The PDK used here is IHP SG13G2 with a modified .lib file: the timing, capacitance and power values were changed, while the .lef, .gds and wire RC files are unchanged. All results below are for the modified .lib, and differ from what the original PDK gives.

## config.mk

```make
export PLATFORM = ihp-sg13g2
export DESIGN_NAME = sobel_mag
export DESIGN_NICKNAME = d
export VERILOG_FILES = /design/src/rtl/sobel_mag.sv
export SDC_FILE = /design/constraint.sdc
export NUM_CORES = 1
export LEC_CHECK = 0
export ABC_CLOCK_PERIOD_IN_PS = 1600
export BUFFER_PORTS_ARGS = -buffer_cell sg13g2_buf_4
export CORE_MARGIN = 18
export CORE_UTILIZATION = 58
export DETAILED_ROUTE_END_ITERATION = 12
export GPL_TIMING_DRIVEN = 0
export HOLD_SLACK_MARGIN = 0.15
export LIB_FILES = /design/modified/sg13g2_stdcell_typ_1p20V_25C.lib
export PLACE_DENSITY = 0.83
export SYNTH_ARGS = -nofsm -noshare
export SYNTH_HDL_FRONTEND = slang
export SYNTH_SLANG_ARGS = --single-unit
```

## constraint.sdc

```tcl
create_clock -name clk -period 1.6 [get_ports clk]
set_input_delay 0.32 -clock clk [delete_from_list [all_inputs] [get_ports clk]]
set_output_delay 0.32 -clock clk [all_outputs]
set_load 0.005 [all_outputs]
```

## src/rtl/sobel_mag.sv

```systemverilog
// Sobel gradient magnitude stage: |gx|+|gy| saturated to 8 bits, border
// suppression, per-frame latched edge threshold and frame position flags.
// Two registered stages share one enable, so a stalled output freezes the
// whole pipeline.
module sobel_mag #(
    parameter int IMG_W = 640,
    parameter int IMG_H = 480
) (
    input  logic               clk,
    input  logic               rst,
    input  logic signed [15:0] gx_in,
    input  logic signed [15:0] gy_in,
    input  logic               in_valid,
    output logic               in_ready,
    input  logic [7:0]         thresh,
    output logic [7:0]         mag_out,
    output logic               edge_out,
    output logic               sof_out,
    output logic               eol_out,
    output logic               eof_out,
    output logic               out_valid,
    input  logic               out_ready
);

    localparam int DATA_W = 16;
    localparam int COL_W  = (IMG_W > 1) ? $clog2(IMG_W) : 1;
    localparam int ROW_W  = (IMG_H > 1) ? $clog2(IMG_H) : 1;

    // Absolute value widened by one bit so that -32768 maps to 32768.
    function automatic logic [DATA_W:0] abs_ext(input logic signed [DATA_W-1:0] v);
        logic signed [DATA_W:0] w;
        w = {v[DATA_W-1], v};
        if (w < 0) begin
            return unsigned'(-w);
        end
        return unsigned'(w);
    endfunction

    // Clamp the 18-bit magnitude sum to the 8-bit output range.
    function automatic logic [7:0] sat8(input logic [DATA_W+1:0] s);
        if (s > (DATA_W+2)'(255)) begin
            return 8'hFF;
        end
        return s[7:0];
    endfunction

    logic             en;
    logic             accept;
    logic [COL_W-1:0] col;
    logic [ROW_W-1:0] row;
    logic [7:0]       thr_lat;
    logic             first_px;
    logic             last_col;
    logic             last_row;
    logic             border;
    logic [7:0]       thr_eff;

    logic              vld_p1;
    logic [DATA_W:0]   abs_gx_p1;
    logic [DATA_W:0]   abs_gy_p1;
    logic [7:0]        thr_p1;
    logic              border_p1;
    logic              sof_p1;
    logic              eol_p1;
    logic              eof_p1;

    logic [DATA_W+1:0] sum_p1;
    logic [7:0]        mag_sat;
    logic [7:0]        mag_nxt;
    logic              edge_nxt;

    logic              vld_p2;
    logic [7:0]        mag_p2;
    logic              edge_p2;
    logic              sof_p2;
    logic              eol_p2;
    logic              eof_p2;

    assign en       = !vld_p2 || out_ready;
    assign in_ready = en;
    assign accept   = in_valid && en;

    assign first_px = (col == '0) && (row == '0);
    assign last_col = (col == COL_W'(IMG_W - 1));
    assign last_row = (row == ROW_W'(IMG_H - 1));
    assign border   = (col == '0) || (row == '0) || last_col || last_row;
    // The frame's first pixel already uses the threshold it latches.
    assign thr_eff  = first_px ? thresh : thr_lat;

    // Pixel position counters and per-frame threshold, stepped on accepted beats.
    always_ff @(posedge clk or posedge rst) begin
        if (rst) begin
            col     <= '0;
            row     <= '0;
            thr_lat <= '0;
        end else if (accept) begin
            if (last_col) begin
                col <= '0;
                row <= last_row ? '0 : row + 1'b1;
            end else begin
                col <= col + 1'b1;
            end
            if (first_px) begin
                thr_lat <= thresh;
            end
        end
    end

    // ---- stage p1: absolute values and position flags ----
    // Stage-1 valid advances whenever the pipeline is enabled.
    always_ff @(posedge clk or posedge rst) begin
        if (rst) begin
            vld_p1 <= 1'b0;
        end else if (en) begin
            vld_p1 <= in_valid;
        end
    end

    // Stage-1 data captured with each accepted beat.
    always_ff @(posedge clk) begin
        if (accept) begin
            abs_gx_p1 <= abs_ext(gx_in);
            abs_gy_p1 <= abs_ext(gy_in);
            thr_p1    <= thr_eff;
            border_p1 <= border;
            sof_p1    <= first_px;
            eol_p1    <= last_col;
            eof_p1    <= last_col && last_row;
        end
    end

    // Magnitude, saturation, border suppression and threshold compare.
    always_comb begin
        sum_p1   = {1'b0, abs_gx_p1} + {1'b0, abs_gy_p1};
        mag_sat  = sat8(sum_p1);
        mag_nxt  = border_p1 ? 8'd0 : mag_sat;
        edge_nxt = !border_p1 && (mag_sat >= thr_p1);
    end

    // ---- stage p2: registered outputs ----
    // Output register, held while downstream stalls.
    always_ff @(posedge clk or posedge rst) begin
        if (rst) begin
            vld_p2  <= 1'b0;
            mag_p2  <= '0;
            edge_p2 <= 1'b0;
            sof_p2  <= 1'b0;
            eol_p2  <= 1'b0;
            eof_p2  <= 1'b0;
        end else if (en) begin
            vld_p2  <= vld_p1;
            mag_p2  <= mag_nxt;
            edge_p2 <= edge_nxt;
            sof_p2  <= sof_p1;
            eol_p2  <= eol_p1;
            eof_p2  <= eof_p1;
        end
    end

    assign out_valid = vld_p2;
    assign mag_out   = mag_p2;
    assign edge_out  = edge_p2;
    assign sof_out   = sof_p2;
    assign eol_out   = eol_p2;
    assign eof_out   = eof_p2;

endmodule

```

## ihp-sg13g2_excerpts/config.mk

```make
# Excerpt of ihp-sg13g2/config.mk
# The design's config.mk overrides what is set with ?=.
export DONT_USE_CELLS += \
sg13g2_lgcp_1 \
sg13g2_sighold \
sg13g2_slgcp_1 \
sg13g2_dfrbp_2
export MIN_ROUTING_LAYER    ?= Metal2
export MAX_ROUTING_LAYER    ?= Metal5
```

## ihp-sg13g2_excerpts/tech.lef

```lef
# Excerpt of ihp-sg13g2/lef/sg13g2_tech.lef
LAYER Metal2
  TYPE ROUTING ;
  DIRECTION VERTICAL ;
  PITCH 0.48 ;
  WIDTH 0.20 ;
END Metal2
LAYER Metal3
  TYPE ROUTING ;
  DIRECTION HORIZONTAL ;
  PITCH 0.42 ;
  WIDTH 0.20 ;
END Metal3
LAYER Metal4
  TYPE ROUTING ;
  DIRECTION VERTICAL ;
  PITCH 0.48 ;
  WIDTH 0.20 ;
END Metal4
LAYER Metal5
  TYPE ROUTING ;
  DIRECTION HORIZONTAL ;
  PITCH 0.42 ;
  WIDTH 0.20 ;
END Metal5
# Excerpt of ihp-sg13g2/lef/sg13g2_stdcell.lef
SITE CoreSite
  CLASS CORE ;
  SIZE 0.48 BY 3.78 ;
END CoreSite
```

## ihp-sg13g2_excerpts/setRC.tcl

```tcl
# Excerpt of ihp-sg13g2/setRC.tcl
# Resistance in kohm and capacitance in pF, per um of wire. Final timing uses extracted values instead.
set_layer_rc -layer Metal2 -resistance 2.53519E-03 -capacitance 1.69121E-04
set_layer_rc -layer Metal3 -resistance 1.54329E-03 -capacitance 1.82832E-04
set_layer_rc -layer Metal4 -resistance 6.31424E-04 -capacitance 1.66454E-04
set_layer_rc -layer Metal5 -resistance 6.84051E-04 -capacitance 8.57431E-05
set_wire_rc -signal -resistance 2.07259E-03 -capacitance 1.73072E-04
set_wire_rc -clock -resistance 2.48603E-03 -capacitance 1.44812E-04
```

## ihp-sg13g2_excerpts/modified/cells.lib

```liberty
/* Modified .lib (not the original IHP SG13G2 values) */
/* An excerpt, not the whole library; the values are the modified ones that the flow read. Cells:
   for some kinds of gate, the type with the most instances after synthesis of the first run. It
   also covers part of the worst setup path after layout of the first run. Delay tables are given
   for some arcs of that path, cut to the rows and columns near its slews and loads. Of an arc's
   conditions, only those that set its delay on the path are kept. The other tables are samples, cut
   to their first index points. Everything else is left out. */
/* /design/modified/sg13g2_stdcell_typ_1p20V_25C.lib (modified) */
library (sg13g2_stdcell_typ_1p20V_25C) {
  delay_model : table_lookup;
  capacitive_load_unit (1,pf);
  leakage_power_unit : "1pW";
  time_unit : "1ns";
  voltage_unit : "1V";
  nom_voltage : 1.2;
  power_lut_template (POWER_7x7ds1) {
    variable_1 : input_transition_time;
    variable_2 : total_output_net_capacitance;
  }
  lu_table_template (TIMING_DELAY_7x7ds1) {
    variable_1 : input_net_transition;
    variable_2 : total_output_net_capacitance;
  }
  power_lut_template (passive_POWER_7x1ds1) {
    variable_1 : input_transition_time;
  }
  cell (sg13g2_a21oi_1) {
    area : 9.072;
    cell_leakage_power : 83.5682;
    pin (Y) {
      direction : "output";
      function : "!((A1*A2)+B1)";
      timing () {
        related_pin : "A1";
        timing_sense : negative_unate;
        timing_type : combinational;
        cell_rise (TIMING_DELAY_7x7ds1) {
          index_1 ("0.0186, 0.0966, 0.174");
          index_2 ("0.001, 0.0234, 0.039");
          values ( \
            "0.0304916, 0.116157, 0.174678", \
            "0.0472211, 0.137255, 0.196052", \
            "0.0563788, 0.154994, 0.214539" \
          );
        }
      }
    }
    pin (A1) {
      direction : "input";
      capacitance : 0.002381;
    }
    pin (A2) {
      direction : "input";
      capacitance : 0.0024091;
    }
    pin (B1) {
      direction : "input";
      capacitance : 0.00227385;
    }
  }
  cell (sg13g2_and2_2) {
    area : 10.8864;
    pin (X) {
      direction : "output";
      function : "(A*B)";
      timing () {
        related_pin : "A";
        timing_sense : positive_unate;
        timing_type : combinational;
        cell_rise (TIMING_DELAY_7x7ds1) {
          index_1 ("0.0186, 0.0966, 0.174");
          index_2 ("0.001, 0.0468, 0.078");
          values ( \
            "0.0640229, 0.124727, 0.159054", \
            "0.0923848, 0.153746, 0.188072", \
            "0.112684, 0.17553, 0.209942" \
          );
        }
      }
    }
    pin (A) {
      direction : "input";
      capacitance : 0.00258941;
    }
    pin (B) {
      direction : "input";
      capacitance : 0.00260428;
    }
  }
  cell (sg13g2_and3_1) {
    area : 12.7008;
    cell_leakage_power : 127.596;
    pin (X) {
      direction : "output";
      function : "(A*B*C)";
    }
    pin (A) {
      direction : "input";
      capacitance : 0.00258643;
    }
    pin (B) {
      direction : "input";
      capacitance : 0.0025647;
    }
    pin (C) {
      direction : "input";
      capacitance : 0.00257293;
    }
  }
  cell (sg13g2_buf_1) {
    area : 7.2576;
    cell_leakage_power : 62.8807;
    pin (X) {
      direction : "output";
      function : "A";
    }
    pin (A) {
      direction : "input";
      capacitance : 0.00217285;
    }
  }
  cell (sg13g2_buf_8) {
    area : 23.5872;
    pin (X) {
      direction : "output";
      function : "A";
      timing () {
        related_pin : "A";
        timing_sense : positive_unate;
        timing_type : combinational;
        cell_fall (TIMING_DELAY_7x7ds1) {
          index_1 ("0.0186, 0.0966");
          index_2 ("0.001, 0.1872, 0.312");
          values ( \
            "0.0453894, 0.0925805, 0.118297", \
            "0.0721426, 0.120205, 0.145965" \
          );
        }
      }
    }
    pin (A) {
      direction : "input";
      capacitance : 0.00822315;
    }
  }
  cell (sg13g2_dfrbpq_1) {
    area : 48.9888;
    cell_leakage_power : 444.149;
    pin (Q) {
      direction : "output";
      function : "IQ";
      timing () {
        related_pin : "CLK";
        timing_sense : non_unate;
        timing_type : rising_edge;
        cell_fall (TIMING_DELAY_7x7ds1) {
          index_1 ("0.0186, 0.0966, 0.174");
          index_2 ("0.001, 0.0234");
          values ( \
            "0.134228, 0.181933", \
            "0.166948, 0.214762", \
            "0.188944, 0.236733" \
          );
        }
      }
    }
    pin (CLK) {
      direction : "input";
      capacitance : 0.00279738;
      internal_power () {
        rise_power (passive_POWER_7x1ds1) {
          index_1 ("0.0186, 0.0966");
          values ( \
            "0.0101631, 0.00980766" \
          );
        }
      }
    }
    pin (D) {
      direction : "input";
      capacitance : 0.00143382;
    }
    pin (RESET_B) {
      direction : "input";
      capacitance : 0.00513753;
    }
    ff (IQ,IQN) {
      clear : "RESET_B'";
      clocked_on : "CLK";
      next_state : "D";
    }
  }
  cell (sg13g2_inv_1) {
    area : 5.4432;
    cell_leakage_power : 30.2415;
    pin (Y) {
      direction : "output";
      function : "!(A)";
    }
    pin (A) {
      direction : "input";
      capacitance : 0.00212191;
    }
  }
  cell (sg13g2_inv_16) {
    area : 34.4736;
    pin (Y) {
      direction : "output";
      function : "!(A)";
      timing () {
        related_pin : "A";
        timing_sense : negative_unate;
        timing_type : combinational;
        cell_rise (TIMING_DELAY_7x7ds1) {
          index_1 ("0.0186, 0.0966");
          index_2 ("0.001, 0.3744");
          values ( \
            "0.0157805, 0.0733707", \
            "0.0277068, 0.108366" \
          );
        }
      }
    }
    pin (A) {
      direction : "input";
      capacitance : 0.03222;
    }
  }
  cell (sg13g2_mux2_1) {
    area : 18.144;
    cell_leakage_power : 238.949;
    pin (X) {
      direction : "output";
      function : "(!S*A0)+(S*A1)";
      timing () {
        related_pin : "A0";
        timing_sense : positive_unate;
        timing_type : combinational;
        cell_rise (TIMING_DELAY_7x7ds1) {
          index_1 ("0.0186, 0.0966");
          index_2 ("0.001, 0.0234");
          values ( \
            "0.0482127, 0.0913093", \
            "0.0698852, 0.113185" \
          );
        }
      }
    }
    pin (A0) {
      direction : "input";
      capacitance : 0.00278055;
    }
    pin (A1) {
      direction : "input";
      capacitance : 0.00288461;
    }
    pin (S) {
      direction : "input";
      capacitance : 0.00505031;
    }
  }
  cell (sg13g2_nand2_1) {
    area : 7.2576;
    cell_leakage_power : 45.4975;
    pin (Y) {
      direction : "output";
      function : "!(A*B)";
    }
    pin (A) {
      direction : "input";
      capacitance : 0.00300137;
    }
    pin (B) {
      direction : "input";
      capacitance : 0.00309724;
    }
  }
  cell (sg13g2_nand3_1) {
    area : 9.072;
    pin (Y) {
      direction : "output";
      function : "!(A*B*C)";
      timing () {
        related_pin : "C";
        timing_sense : negative_unate;
        timing_type : combinational;
        cell_fall (TIMING_DELAY_7x7ds1) {
          index_1 ("0.0186, 0.0966");
          index_2 ("0.001, 0.0234");
          values ( \
            "0.0451494, 0.152085", \
            "0.0654854, 0.176773" \
          );
        }
      }
    }
    pin (A) {
      direction : "input";
      capacitance : 0.00299496;
    }
    pin (B) {
      direction : "input";
      capacitance : 0.00312987;
    }
    pin (C) {
      direction : "input";
      capacitance : 0.00309834;
    }
  }
  cell (sg13g2_nor2_1) {
    area : 7.2576;
    cell_leakage_power : 45.6079;
    pin (Y) {
      direction : "output";
      function : "!(A+B)";
    }
    pin (A) {
      direction : "input";
      capacitance : 0.00285824;
    }
    pin (B) {
      direction : "input";
      capacitance : 0.00274392;
    }
  }
  cell (sg13g2_nor2b_2) {
    area : 12.7008;
    pin (Y) {
      direction : "output";
      function : "!(A+!B_N)";
      timing () {
        related_pin : "B_N";
        timing_sense : positive_unate;
        timing_type : combinational;
        cell_fall (TIMING_DELAY_7x7ds1) {
          index_1 ("0.0186, 0.0966");
          index_2 ("0.001, 0.0468");
          values ( \
            "0.0826585, 0.153137", \
            "0.126071, 0.197788" \
          );
        }
      }
    }
    pin (A) {
      direction : "input";
      capacitance : 0.00533135;
    }
    pin (B_N) {
      direction : "input";
      capacitance : 0.00251964;
    }
  }
  cell (sg13g2_o21ai_1) {
    area : 9.072;
    cell_leakage_power : 92.4472;
    pin (Y) {
      direction : "output";
      function : "!((A1+A2)*B1)";
      timing () {
        related_pin : "A1";
        timing_sense : negative_unate;
        timing_type : combinational;
        cell_rise (TIMING_DELAY_7x7ds1) {
          index_1 ("0.0186, 0.0966, 0.174");
          index_2 ("0.001, 0.0234");
          values ( \
            "0.0447838, 0.14983", \
            "0.0638834, 0.171541", \
            "0.0763023, 0.190123" \
          );
        }
      }
      internal_power () {
        related_pin : "B1";
        rise_power (POWER_7x7ds1) {
          index_1 ("0.0186, 0.0966");
          index_2 ("0.001, 0.0234, 0.039");
          values ( \
            "0.00182971, 0.00238457, 0.00237633", \
            "0.00166401, 0.00212956, 0.00217166" \
          );
        }
      }
    }
    pin (A1) {
      direction : "input";
      capacitance : 0.00262981;
    }
    pin (A2) {
      direction : "input";
      capacitance : 0.00260567;
    }
    pin (B1) {
      direction : "input";
      capacitance : 0.00250351;
    }
  }
  cell (sg13g2_or2_1) {
    area : 9.072;
    pin (X) {
      direction : "output";
      function : "(A+B)";
      timing () {
        related_pin : "A";
        timing_sense : positive_unate;
        timing_type : combinational;
        cell_fall (TIMING_DELAY_7x7ds1) {
          index_1 ("0.0186, 0.0966, 0.174");
          index_2 ("0.001, 0.0234");
          values ( \
            "0.0732554, 0.124327", \
            "0.0964495, 0.148171", \
            "0.11265, 0.165701" \
          );
        }
      }
    }
    pin (A) {
      direction : "input";
      capacitance : 0.00170344;
    }
    pin (B) {
      direction : "input";
      capacitance : 0.00158501;
    }
  }
  cell (sg13g2_or4_1) {
    area : 14.5152;
    cell_leakage_power : 95.5639;
    pin (X) {
      direction : "output";
      function : "(A+B+C+D)";
    }
    pin (A) {
      direction : "input";
      capacitance : 0.00178562;
    }
    pin (B) {
      direction : "input";
      capacitance : 0.00172303;
    }
    pin (C) {
      direction : "input";
      capacitance : 0.00170043;
    }
    pin (D) {
      direction : "input";
      capacitance : 0.00164378;
    }
  }
  cell (sg13g2_tiehi) {
    area : 7.2576;
    cell_leakage_power : 45.2916;
    pin (L_HI) {
      direction : "output";
      function : "1";
    }
  }
  cell (sg13g2_xnor2_1) {
    area : 14.5152;
    cell_leakage_power : 103.227;
    pin (Y) {
      direction : "output";
      function : "!(A^B)";
      internal_power () {
        related_pin : "B";
        rise_power (POWER_7x7ds1) {
          index_1 ("0.0186, 0.0966");
          index_2 ("0.001, 0.0234");
          values ( \
            "0.010182, 0.0101396", \
            "0.00975036, 0.00995215" \
          );
        }
      }
    }
    pin (A) {
      direction : "input";
      capacitance : 0.004385;
    }
    pin (B) {
      direction : "input";
      capacitance : 0.00396888;
    }
  }
  cell (sg13g2_xor2_1) {
    area : 14.5152;
    pin (X) {
      direction : "output";
      function : "(A^B)";
      timing () {
        related_pin : "B";
        timing_sense : positive_unate;
        timing_type : combinational;
        when : "!A";
        cell_fall (TIMING_DELAY_7x7ds1) {
          index_1 ("0.0186, 0.0966");
          index_2 ("0.001, 0.0234");
          values ( \
            "0.0631523, 0.110663", \
            "0.0874988, 0.136137" \
          );
        }
      }
    }
    pin (A) {
      direction : "input";
      capacitance : 0.00448131;
    }
    pin (B) {
      direction : "input";
      capacitance : 0.00400578;
    }
  }
}
```

(results with the modified .lib)
==> Use of the excerpt's cells after synthesis of the first run <==
{ "synth_cell_usage": {"columns": ["cell", "n", "total_area_um2"], "rows": [
  ["dfrbpq_1", 87, 4262.0],
  ["nand2_1", 59, 428.2],
  ["o21ai_1", 57, 517.1],
  ["xnor2_1", 34, 493.5],
  ["nor2_1", 28, 203.2],
  ["xor2_1", 25, 362.9],
  ["a21oi_1", 23, 208.7],
  ["buf_1", 17, 123.4],
  ["inv_1", 15, 81.6],
  ["nand3_1", 14, 127.0],
  ["mux2_1", 12, 217.7],
  ["or4_1", 5, 72.6],
  ["and3_1", 5, 63.5],
  ["buf_8", 4, 94.3],
  ["and2_2", 2, 21.8],
  ["or2_1", 2, 18.1],
  ["inv_16", 1, 34.5],
  ["nor2b_2", 1, 12.7],
  ["tiehi", 1, 7.3],
  ["types not in the excerpt (18)", 90, 1108.4],
  ["all cells", 482, 8458.5]
]} }

==> Worst setup path after layout of the first run, arc by arc <==
Loads are pin plus wire capacitance. Wire resistance can move a delay away from a plain table lookup.
{ "layout_path_start": {"path_type": "flip-flop to flip-flop", "launch_clk_at_ns": 0.2269} }
{ "layout_arcs": {"columns": ["cell", "pins", "edges", "input_wire_delay_ns", "in_slew_ns", "output_load_pF", "arc_delay_ns", "out_arrival_ns"], "rows": [
  ["dfrbpq_1", "CLK -> Q", "rise -> fall", 0.0000, 0.0231, 0.0083, 0.1517, 0.3786],
  ["nor2b_2", "B_N -> Y", "fall -> fall", 0.0000, 0.0300, 0.0090, 0.1014, 0.4800],
  ["buf_8", "A -> X", "fall -> fall", 0.0001, 0.0370, 0.0179, 0.0560, 0.5361],
  ["buf_8", "A -> X", "fall -> fall", 0.0002, 0.0164, 0.0854, 0.0651, 0.6014],
  ["inv_16", "A -> Y", "fall -> rise", 0.0008, 0.0336, 0.0190, 0.0210, 0.6232],
  ["buf_4", "A -> X", "rise -> rise", 0.0001, 0.0138, 0.0490, 0.0766, 0.7000],
  ["and2_2", "B -> X", "rise -> rise", 0.0011, 0.0456, 0.0134, 0.0929, 0.7940],
  ["buf_8", "A -> X", "rise -> rise", 0.0002, 0.0347, 0.0145, 0.0496, 0.8438],
  ["buf_4", "A -> X", "rise -> rise", 0.0002, 0.0154, 0.0349, 0.0694, 0.9134],
  ["and2_2", "A -> X", "rise -> rise", 0.0003, 0.0357, 0.0096, 0.0816, 0.9954],
  ["buf_8", "A -> X", "rise -> rise", 0.0001, 0.0298, 0.0287, 0.0519, 1.0473],
  ["nand3_1", "C -> Y", "rise -> fall", 0.0004, 0.0198, 0.0100, 0.0884, 1.1360],
  ["or2_1", "A -> X", "fall -> fall", 0.0001, 0.0983, 0.0041, 0.1039, 1.2401],
  ["buf_4", "A -> X", "fall -> fall", 0.0000, 0.0246, 0.0151, 0.0540, 1.2942],
  ["nor2_2", "B -> Y", "fall -> rise", 0.0001, 0.0188, 0.0159, 0.0902, 1.3845],
  ["nand3_1", "A -> Y", "rise -> fall", 0.0002, 0.1003, 0.0067, 0.0853, 1.4699],
  ["xor2_1", "B -> X", "fall -> fall", 0.0001, 0.0694, 0.0080, 0.0941, 1.5642],
  ["nor2_2", "B -> Y", "fall -> rise", 0.0001, 0.0556, 0.0018, 0.0512, 1.6154]
]} }
{ "layout_capture": {"t_arrival_ns": 1.6154, "required_ns": 1.7243, "slack_ns": 0.1088} }

(results with the modified .lib)
==> results of run 1 <==
[routing by layer]
| metal | GRT usage, % | wire [um] | vias to the layer above |
|---|---|---|---|
| Metal1 | - | - | 1968 |
| Metal2 | 22.0 | 8000 | 1707 |
| Metal3 | 13.2 | 6380 | 117 |
| Metal4 | 0.373 | 614 | 0 |
| Metal5 | 0 | 0 | - |
[state kept, by name, summed over array words and instances, names as in the netlist, 8 cells and up]
register and count:
col 10, mag_out 8, thr_p1 8, thr_lat 8, abs_gx_p1 17, abs_gy_p1 17
row 9
[where the power goes]
| part | total, W | switching, W | internal, W |
|---|---|---|---|
| clock | 0.00162 | 0.000556 | 0.00106 |
| combinational | 0.00111 | 0.000497 | 0.000616 |
| sequential | 0.00344 | 0.000207 | 0.00323 |
[what timing repair did]
action | in CTS | in global routing
pin swaps | 0 | 3
resized for setup | 4 | 3
setup endpoints to repair | 6 | 4
setup buffers | 1 | 1
[worst max-delay path, stage by stage, from the launching register on]
cell and delay, ns:
dfrbpq_1 0.15, nor2b_2 0.10, buf_8 0.06, buf_8 0.07, inv_16 0.02, buf_4 0.08, and2_2 0.09, buf_8 0.05
buf_4 0.07, and2_2 0.08, buf_8 0.05, nand3_1 0.09, or2_1 0.10, buf_4 0.05, nor2_2 0.09, nand3_1 0.09
xor2_1 0.09, nor2_2 0.05
[stage by stage]
| stage | hold slack [ns] | cells | area [um^2] | TNS, ns |
|---|---|---|---|---|
| floorplan | 0.209 | 527 | 8790 | 0 |
| global placement | 0.219 | 582 | 9580 | 0 |
| detailed placement | 0.223 | 606 | 9760 | -3.35 |
| CTS | 0.214 | 633 | 10200 | 0 |
| global route | 0.210 | 634 | 10300 | 0 |
| finish | 0.227 | 634 | 10300 | 0 |
[kinds of logic (layout without fill, tap and decap cells)]
family | Yosys count | in the layout | synth area share, %
simple gates | 173 | 173 | 18.6
compound gates | 98 | 98 | 11.2
flops | 87 | 87 | 50.4
xor+xnor | 59 | 59 | 10.1
buf+inv | 41 | 148 | 4.44
mux | 23 | 23 | 5.17
other cells | 1 | 46 | 0.0858
[layout by cell type, fill, tap and decap left out, types with 4 or more instances in the layout]
cell type,n
buf_8,21
buf_4,59
inv_1,15
nor3_1,8
a21o_1,10
mux2_2,11
buf_2,12
tiehi,46
xnor2_1,34
a22oi_1,5
nor2_1,28
nor4_1,11
dfrbpq_1,87
nor2_2,4
mux2_1,12
or4_1,5
nand3_1,14
nand2_1,59
xor2_1,25
o21ai_1,57
nor2b_1,6
and2_1,5
buf_1,40
and3_1,5
nand2b_1,5
nand4_1,8
a21oi_1,23
[cell type report]
class,instances,area [um^2]
tie cells,46,334
clock buffers,26,474
fillers,608,3840
repair buffers,81,1020
inverters,16,116
plain buffers,25,259
multi-input cells,353,3810
flip-flops and latches,87,4260
[how the worst max path moves through the flow]
stage | from | end | slack [ns] | cells after the start
global placement | gx_in[1] | abs_gx_p1[15] | 0.10 | 10
global route | out_valid | row[7] | 0.007 | 17
detailed placement | out_ready | row[7] | -0.36 | 18
finish | out_valid | row[7] | 0.11 | 17
CTS | out_valid | row[7] | 0.0005 | 17
floorplan | out_ready | row[7] | 0.27 | 14
==> results.yml, run 1 <==
floorplanning:
  fp.dieArea_um2: 24600
  die_h_um: 157
  ios: 58
  nWellTaps: 0
  core_area_um2: 14100
  die_w_um: 157
  rows: 31
  floorplan.initialDensity_pct: 59.9
clock_network:
  clock_path_buffers: 2
  clk_pin_slew_ns: 0.02
  htreeDepth: 4
  cts_tree: "built"
  clkSinkCount: 87
  cts_buffers: 17
  root_buffer: "buf_4"
  clk_latency_ns: 0.23
  cts_hold_buf: 0
route:
  drtIter0Drc: 245
  vias_per_cell: 5.98
  wl_per_cell_um: 23.6
  dr.pass1.iters: 4
  drc_errors: 0
  vias: 3792
  routed_wl_mm: 15.0
  ant_nets: 0
sta:
  hold_viol: 0
  max_freq_mhz: 671
  drv_fanout: 1
  slew_headroom_pct: 90.3
  fin_crit_sh_pct: 93.2
  timing.final.ws_setup_ns: 0.109
  drv_slew: 0
  finClkSkew_ns: 0.00303
  worst_pin_slew_ns: 0.244
  rsz0062_at_grt: "no"
  min_period_ns: 1.49
  setup_viol: 0
layout:
  areaGrowthSynthToFinish_pct: 21.5
  nets: 671
  antenna_cells: 0
  final_util_pct: 72.8
  final_layout_size_suffix_gt1_share_pct: 18.3
worst_setup_path:
  reg2reg_depth: 17
  timing.rr.start: "out_valid"
  cp.required_ns: 1.72
  r2r_slack_ns: 0.11
  path_max_fanout: 8
  worst_setup_path_start_kind: "register"
  worst-endpoint-arrival_ns: 1.62
  endpoint_kind: "register"
  r2r-end: "row[7]"
  critPathKind: "register to register"
synth:
  ys.flop_type: "dfrbpq_1"
  postSynthAreaPerCell_um2: 17.5
  netlist.top_cell.by_area: "dfrbpq_1"
  synth_top_area_share_pct: 50.4
  synthTopCellsByCount: "dfrbpq_1, nand2_1, o21ai_1"
  synthTopCellsByArea: "dfrbpq_1, o21ai_1, xnor2_1"
  yosysWarnings: 1
  synth_cell_types: 37
  yosysSeqAreaShare_pct: 50.4
  netlist_area_um2: 8460
  synth_most_common_cell: "dfrbpq_1"
  synthCells: 482
  ys_ff_latch: 87
job:
  cap_viol_max_count: 0
min_path:
  hp-class: "primary input to register"
  whs_endpoint: "thr_lat[2]"
  min_from: "thresh[2]"
  hold_depth: 2
place:
  pre_cts_ws_ns: -0.357
  port_buffers: 55
  routabilityCongestion: 0.486
  place_hpwl_mm: 11.7
global_route:
  grt_pass1_wl_mm: 24.3
  grt_pass1_vias: 3929
  grt_max_degree: 17
  grt_usage_pct: 8.64
  grt_overflow: 0
  antenna_found_initial: 0
pwr:
  total_power_w: 0.00617
  vdd_drop_max_uv: 6890
  cellPowerDensity_nw_per_um2: 601
  p_leak_nw: 236
status:
  violations: "fanout limit"
  status: "complete, but fails checks"
(Power assumes the default switching activity.)
==> inputs of run 2 (changes only) <==
--- a/config.mk
+++ b/config.mk
@@ -5,10 +5,12 @@
 export SDC_FILE = /design/constraint.sdc
 export NUM_CORES = 1
 export LEC_CHECK = 0
+export ABC_AREA = 1
 export ABC_CLOCK_PERIOD_IN_PS = 1600
 export BUFFER_PORTS_ARGS = -buffer_cell sg13g2_buf_4
 export CORE_MARGIN = 18
 export CORE_UTILIZATION = 58
+export CTS_CLUSTER_DIAMETER = 60
 export DETAILED_ROUTE_END_ITERATION = 12
 export GPL_TIMING_DRIVEN = 0
 export HOLD_SLACK_MARGIN = 0.15
(results with the modified .lib)
==> run 2 against run 1 <==
  * Register-to-register slack improved by 0.09 ns
  * Critical endpoint is now thr_p1[3]
  * Setup slack gained 0.091 ns
  * Sequential power fell by 3%
  * First-iteration DRC count is 30% higher
  * Die area decreased by 0.13%
  * Hold slack improved by 0.0044 ns
  * Critical path depth down 9
  * Routed wire length grew 5.3%
  * Clock skew down 0.00067 ns
  * The flow still finishes with violations (fanout limit)
  * Utilization decreased by 0.19 points
  * Flip-flop and latch count unchanged
  * Combinational power shrank 13%
==> results.yml, run 2 <==
worst_setup_path:
  critical-path-slowest-cell: "nor4_1"
  cp_top_family: "simple AND/OR/NAND/NOR gates"
  endpoint_kind: "register"
  path_buf_inv: 2
  crit_start: "col[6]"
  path_max_fanout: 8
  timing.rr.start: "col[6]"
  path_cells: "nor4_1 -> nand3_1 -> nor4_1 -> nand2_1 -> buf_1 -> buf_1 -> o21ai_1 -> o21ai_1"
  r2r-end: "thr_p1[3]"
  worst-endpoint-arrival_ns: 1.53
  r2r_slack_ns: 0.20
  worst_setup_path_start_kind: "register"
  cp.required_ns: 1.73
  critPathKind: "register to register"
  slowest_delay_ns: 0.28
  reg2reg_depth: 8
synth:
  synth_cell_types: 26
  ys.flop_type: "dfrbpq_1"
  synthCells: 574
  synthTopCellsByArea: "dfrbpq_1, xnor2_1, inv_1"
  postSynthAreaPerCell_um2: 14.7
  yosysWarnings: 1
  yosysSeqAreaShare_pct: 50.5
  synth_top_area_share_pct: 50.5
  netlist.top_cell.by_area: "dfrbpq_1"
  synth_most_common_cell: "inv_1"
  ys_ff_latch: 87
  netlist_area_um2: 8440
  synthTopCellsByCount: "inv_1, dfrbpq_1, nand2_1"
layout:
  nets: 760
  final_layout_size_suffix_gt1_share_pct: 15.8
  largest_registers: "abs_gx_p1 x17, abs_gy_p1 x17, col x10"
  antenna_cells: 0
  areaGrowthSynthToFinish_pct: 20.9
  layout_commonest_cell: "inv_1"
  final_util_pct: 72.6
  final_cell_mix: "inv_1, dfrbpq_1, nand2_1, o21ai_1, buf_4"
floorplanning:
  nWellTaps: 0
  rows: 31
  floorplan.initialDensity_pct: 60.1
  fp.dieArea_um2: 24500
  ios: 58
  core_area_um2: 14100
  die_h_um: 157
  die_w_um: 157
sta:
  max_freq_mhz: 714
  finClkSkew_ns: 0.00236
  min_period_ns: 1.40
  setup_viol: 0
  drv_fanout: 1
  rsz0062_at_grt: "no"
  worst_pin_slew_ns: 0.322
  drv_slew: 0
  timing.final.ws_setup_ns: 0.200
  slew_headroom_pct: 87.1
  fin_crit_sh_pct: 87.5
  hold_viol: 0
  finalSetupTns_ns: 0
clock_network:
  cts_hold_buf: 0
  clock_path_buffers: 2
  clk_pin_slew_ns: 0.02
  postCtsSetupRepairBufs: 0
  cts_resized: 0
  htreeDepth: 4
  clkSinkCount: 87
  root_buffer: "buf_4"
  cts_buffers: 17
  cts_tree: "built"
  clk_latency_ns: 0.23
min_path:
  hp-class: "register to register"
  hold_depth: 2
  min_from: "border_p1"
  whs_endpoint: "border_p1"
place:
  routabilityCongestion: 0.506
  port_buffers: 55
  pre_cts_ws_ns: 0.0638
  place_hpwl_mm: 12.7
status:
  violations: "fanout limit"
  status: "complete, but fails checks"
route:
  wl_per_cell_um: 21.8
  dr.pass1.iters: 5
  drc_errors: 0
  drtIter0Drc: 319
  ant_nets: 0
  vias_per_cell: 5.60
  vias: 4050
  routed_wl_mm: 15.8
pwr:
  vdd_drop_max_uv: 16100
  total_power_w: 0.00589
  cellPowerDensity_nw_per_um2: 577
  p_leak_nw: 225
global_route:
  grt_pass1_wl_mm: 25.5
  antenna_found_initial: 0
  grt_overflow: 0
  grt_pass1_vias: 4099
  grt_usage_pct: 9.16
  grt_max_degree: 17
job:
  cap_viol_max_count: 0
==> run 2: cell type report <==
type / count / area (um^2)
timing repair buffer: 78 / 965
multi-input combinational: 355 / 3420
tie: 46 / 334
buffer: 17 / 123
clock buffer: 26 / 474
fill: 659 / 3850
inverter: 114 / 635
sequential: 87 / 4260
==> run 2: cell families (layout without fill, tap and decap cells) <==
family,after synthesis,after routing,share of synthesized area [%]
and+or+nand+nor,182,182,17.7
buffers and inverters,131,235,8.98
AOI/OAI and AO/OA,121,121,13.7
DFF,87,87,50.5
xor gates and xnor gates,50,50,8.60
muxes,2,2,0.430
other,1,46,0.0860
==> run 2: report_power, final <==
group          switching, W  internal, W
logic              0.000477     0.000485
clock network      0.000549      0.00106
registers          0.000162      0.00316
total               0.00119      0.00470
==> run 2: layer usage <==
metal	GRT usage [%]	up-vias	routed length [um]
Metal5	0	-	0
Metal4	0.0561	0	759
Metal3	13.6	130	6580
Metal2	24.2	1797	8440
Metal1	-	2123	-
==> run 2: stage by stage <==
stage / std cells / hold slack, ns / cell area (um^2)
global route: 723 / 0.230 / 10200
floorplan: 619 / 0.216 / 8770
detailed placement: 697 / 0.228 / 9740
global placement: 674 / 0.225 / 9570
finish: 723 / 0.231 / 10200
CTS: 723 / 0.234 / 10200
==> run 2: worst max path at each step <==
stage | end | slack, ns | cells past startpoint
after floorplan | abs_gx_p1[14] | 0.36 | 21
after global placement | abs_gy_p1[14] | 0.16 | 22
after detailed placement | abs_gx_p1[14] | 0.06 | 22
after CTS | thr_p1[7] | 0.22 | 9
after global routing | thr_p1[7] | 0.09 | 9
final | thr_p1[3] | 0.20 | 8
==> run 2: worst register-to-register path, delay by kind of cell, from the launching register on <==
family                 cells  stage delay, ns
DFF                        1            0.16
AOI/OAI and AO/OA          2            0.16
and+or+nand+nor            4            0.79
buffers and inverters      2            0.19
==> inputs of run 3 (changes only) <==
--- a/config.mk
+++ b/config.mk
@@ -7,11 +7,11 @@
 export LEC_CHECK = 0
 export ABC_AREA = 1
 export ABC_CLOCK_PERIOD_IN_PS = 1600
-export BUFFER_PORTS_ARGS = -buffer_cell sg13g2_buf_4
 export CORE_MARGIN = 18
-export CORE_UTILIZATION = 58
+export CORE_UTILIZATION = 62
 export CTS_CLUSTER_DIAMETER = 60
 export DETAILED_ROUTE_END_ITERATION = 12
+export DONT_BUFFER_PORTS = 1
 export GPL_TIMING_DRIVEN = 0
 export HOLD_SLACK_MARGIN = 0.15
 export LIB_FILES = /design/modified/sg13g2_stdcell_typ_1p20V_25C.lib
(results with the modified .lib)
==> run 3 against run 2 <==
  * The flow still finishes with violations (fanout limit)
  * Sequential share of layout area up 3.5 points
  * Total power down 2.7%
  * Clock-buffer cell count unchanged
  * Cell area down 7.8%
  * Die area down 5.0%
  * Setup slack better by 0.053 ns
  * Hold slack worse by 0.043 ns
  * Maximum frequency up 3.9%
  * Utilization down 1.1 points
  * Combinational power down 17%
  * Largest cell class unchanged
==> results.yml, run 3 (synthesis gave the netlist of run 2 again) <==
sta:
  max_freq_mhz: 742
  hold_viol: 0
  drv_slew: 0
  whs_ns: 0.189
  setup_viol: 0
  worst_pin_slew_ns: 0.236
  fin_crit_sh_pct: 84.2
  slew_headroom_pct: 90.6
  finalSetupTns_ns: 0
  finClkSkew_ns: 0.00310
  timing.final.ws_setup_ns: 0.253
  rsz0062_at_grt: "no"
  min_period_ns: 1.35
  drv_fanout: 1
route:
  vias_per_cell: 5.63
  wl_metal3_mm: 6.30
  wl_metal4_um: 806
  vias: 3754
  drtIter0Drc: 240
  ant_nets: 0
  drc_errors: 0
  dr.pass1.iters: 4
  routed_wl_mm: 14.9
  wl_metal2_mm: 7.79
  wl_per_cell_um: 22.3
place:
  port_buffers: 0
  routabilityCongestion: 0.507
  pre_cts_ws_ns: 0.0956
  place_hpwl_mm: 12.0
  placed_area_um2: 8930
clock_network:
  root_buffer: "buf_4"
  clk_pin_slew_ns: 0.02
  postCtsSetupRepairBufs: 0
  cts_tree: "built"
  cts_hold_buf: 0
  htreeDepth: 4
  clk_latency_ns: 0.23
  clkSinkCount: 87
  clock_path_buffers: 2
  cts_buffers: 17
  cts_resized: 0
layout:
  final_cell_mix: "inv_1, dfrbpq_1, nand2_1, o21ai_1"
  largest_registers: "abs_gx_p1 x17, abs_gy_p1 x17, col x10"
  areaGrowthSynthToFinish_pct: 11.5
  antenna_cells: 0
  layout_commonest_cell: "inv_1"
  nets: 704
  fillCellCount: 600
  finalInstanceArea_um2: 9410
  final_layout_size_suffix_gt1_share_pct: 9.00
pwr:
  switching_share_pct: 20.1
  cellPowerDensity_nw_per_um2: 608
  switchingPower_w: 0.00115
  pwr-share-comb_pct: 14.0
  clock_power_share_pct: 28.1
  intPower_w: 0.00458
  vdd_drop_max_uv: 11700
  total_power_w: 0.00573
  seqPwrFrac_pct: 58.0
  p_leak_nw: 217
status:
  status: "complete, but fails checks"
  violations: "fanout limit"
worst_setup_path:
  worst_setup_path_start_kind: "register"
  reg2reg_depth: 20
  timing.rr.start: "abs_gy_p1[0]"
  critPathMostFrequentCell: "nand2_2"
  path_cells: "nand2_2 -> inv_2 -> a21oi_2 -> o21ai_1 -> nand2_1 -> a21oi_2 -> nand2_2 -> a21oi_2 -> nand2_2 -> a21oi_2 -> xnor2_1 -> nand2_2 -> inv_4 -> nand2_2 -> nand2_2 -> nand2_2 -> a21oi_2 -> o21ai_1 -> a21oi_2 -> o21ai_1"
  endpoint_kind: "register"
  critical-path-slowest-cell: "dfrbpq_1"
  cp.required_ns: 1.72
  slowest_delay_ns: 0.19
  r2r-end: "edge_out"
  cp_top_family: "compound AO/OA/AOI/OAI gates"
  path_max_fanout: 8
  worst-endpoint-arrival_ns: 1.47
  r2r_slack_ns: 0.25
  critPathKind: "register to register"
  path_buf_inv: 2
floorplanning:
  die_h_um: 153
  rows: 30
  nWellTaps: 0
  die_w_um: 153
  core_area_um2: 13200
  fp.dieArea_um2: 23300
  ios: 58
  floorplan.initialDensity_pct: 64.1
min_path:
  min_from: "gy_in[0]"
  whs_endpoint: "abs_gy_p1[0]"
  hold_depth: 2
  hp-class: "primary input to register"
global_route:
  grt_max_degree: 17
  grt_usage_pct: 9.00
  grt_pass1_vias: 3908
  antenna_found_initial: 0
  grt_pass1_wl_mm: 23.9
  grt_overflow: 0
job:
  cap_viol_max_count: 0
[run 3: cell count changes in the layout (fill, tap and decap cells not counted), sizes merged]
cell	change
buf	-56
[run 3: metal layers]
metal   vias to the layer above  global-route usage (%)  part of all wire [%]
Metal5                        -                       0                     0
Metal4                        0                   0.392                   5.4
Metal3                      126                    13.8                    42
Metal2                     1622                    23.0                    52
Metal1                     2006                       -                     -
[run 3: cell type report]
| type | instances | area, um^2 | share of cell area (%) |
|---|---|---|---|
| plain buffers | 17 | 123 | 1.31 |
| clock buffers | 26 | 474 | 5.03 |
| inverters | 114 | 635 | 6.75 |
| multi-input cells | 355 | 3430 | 36.4 |
| flip-flops and latches | 87 | 4260 | 45.3 |
| tie cells | 46 | 334 | 3.55 |
| repair buffers | 22 | 160 | 1.70 |
[run 3: how the worst max path moves through the flow]
stage | endpoint | slack (ns) | start | cells after the start
6_report | edge_out | 0.25 | abs_gy_p1[0] | 20
5_1_grt | abs_gy_p1[7] | 0.11 | out_valid | 10
4_1_cts | thr_lat[3] | 0.20 | col[6] | 8
3_5_place_dp | abs_gy_p1[5] | 0.1 | out_ready | 11
3_3_place_gp | abs_gy_p1[14] | 0.18 | gy_in[2] | 21
2_1_floorplan | abs_gx_p1[14] | 0.36 | gx_in[2] | 21
[run 3: power by group through the flow]
stage	Clock, W	Sequential, W	Combinational [W]
floorplan	0	0.00328	0.000632
global placement	0	0.00332	0.000738
detailed placement	0	0.00334	0.000792
CTS	0.00164	0.00332	0.000799
global route	0.00172	0.00335	0.000905
finish	0.00161	0.00332	0.000800
[run 3: through the flow]
stage,instances,util [%]
detailed placement,641,67.8
floorplan,619,-
global route,667,71.5
finish,667,71.5
global placement,619,66.6
CTS,667,71.4
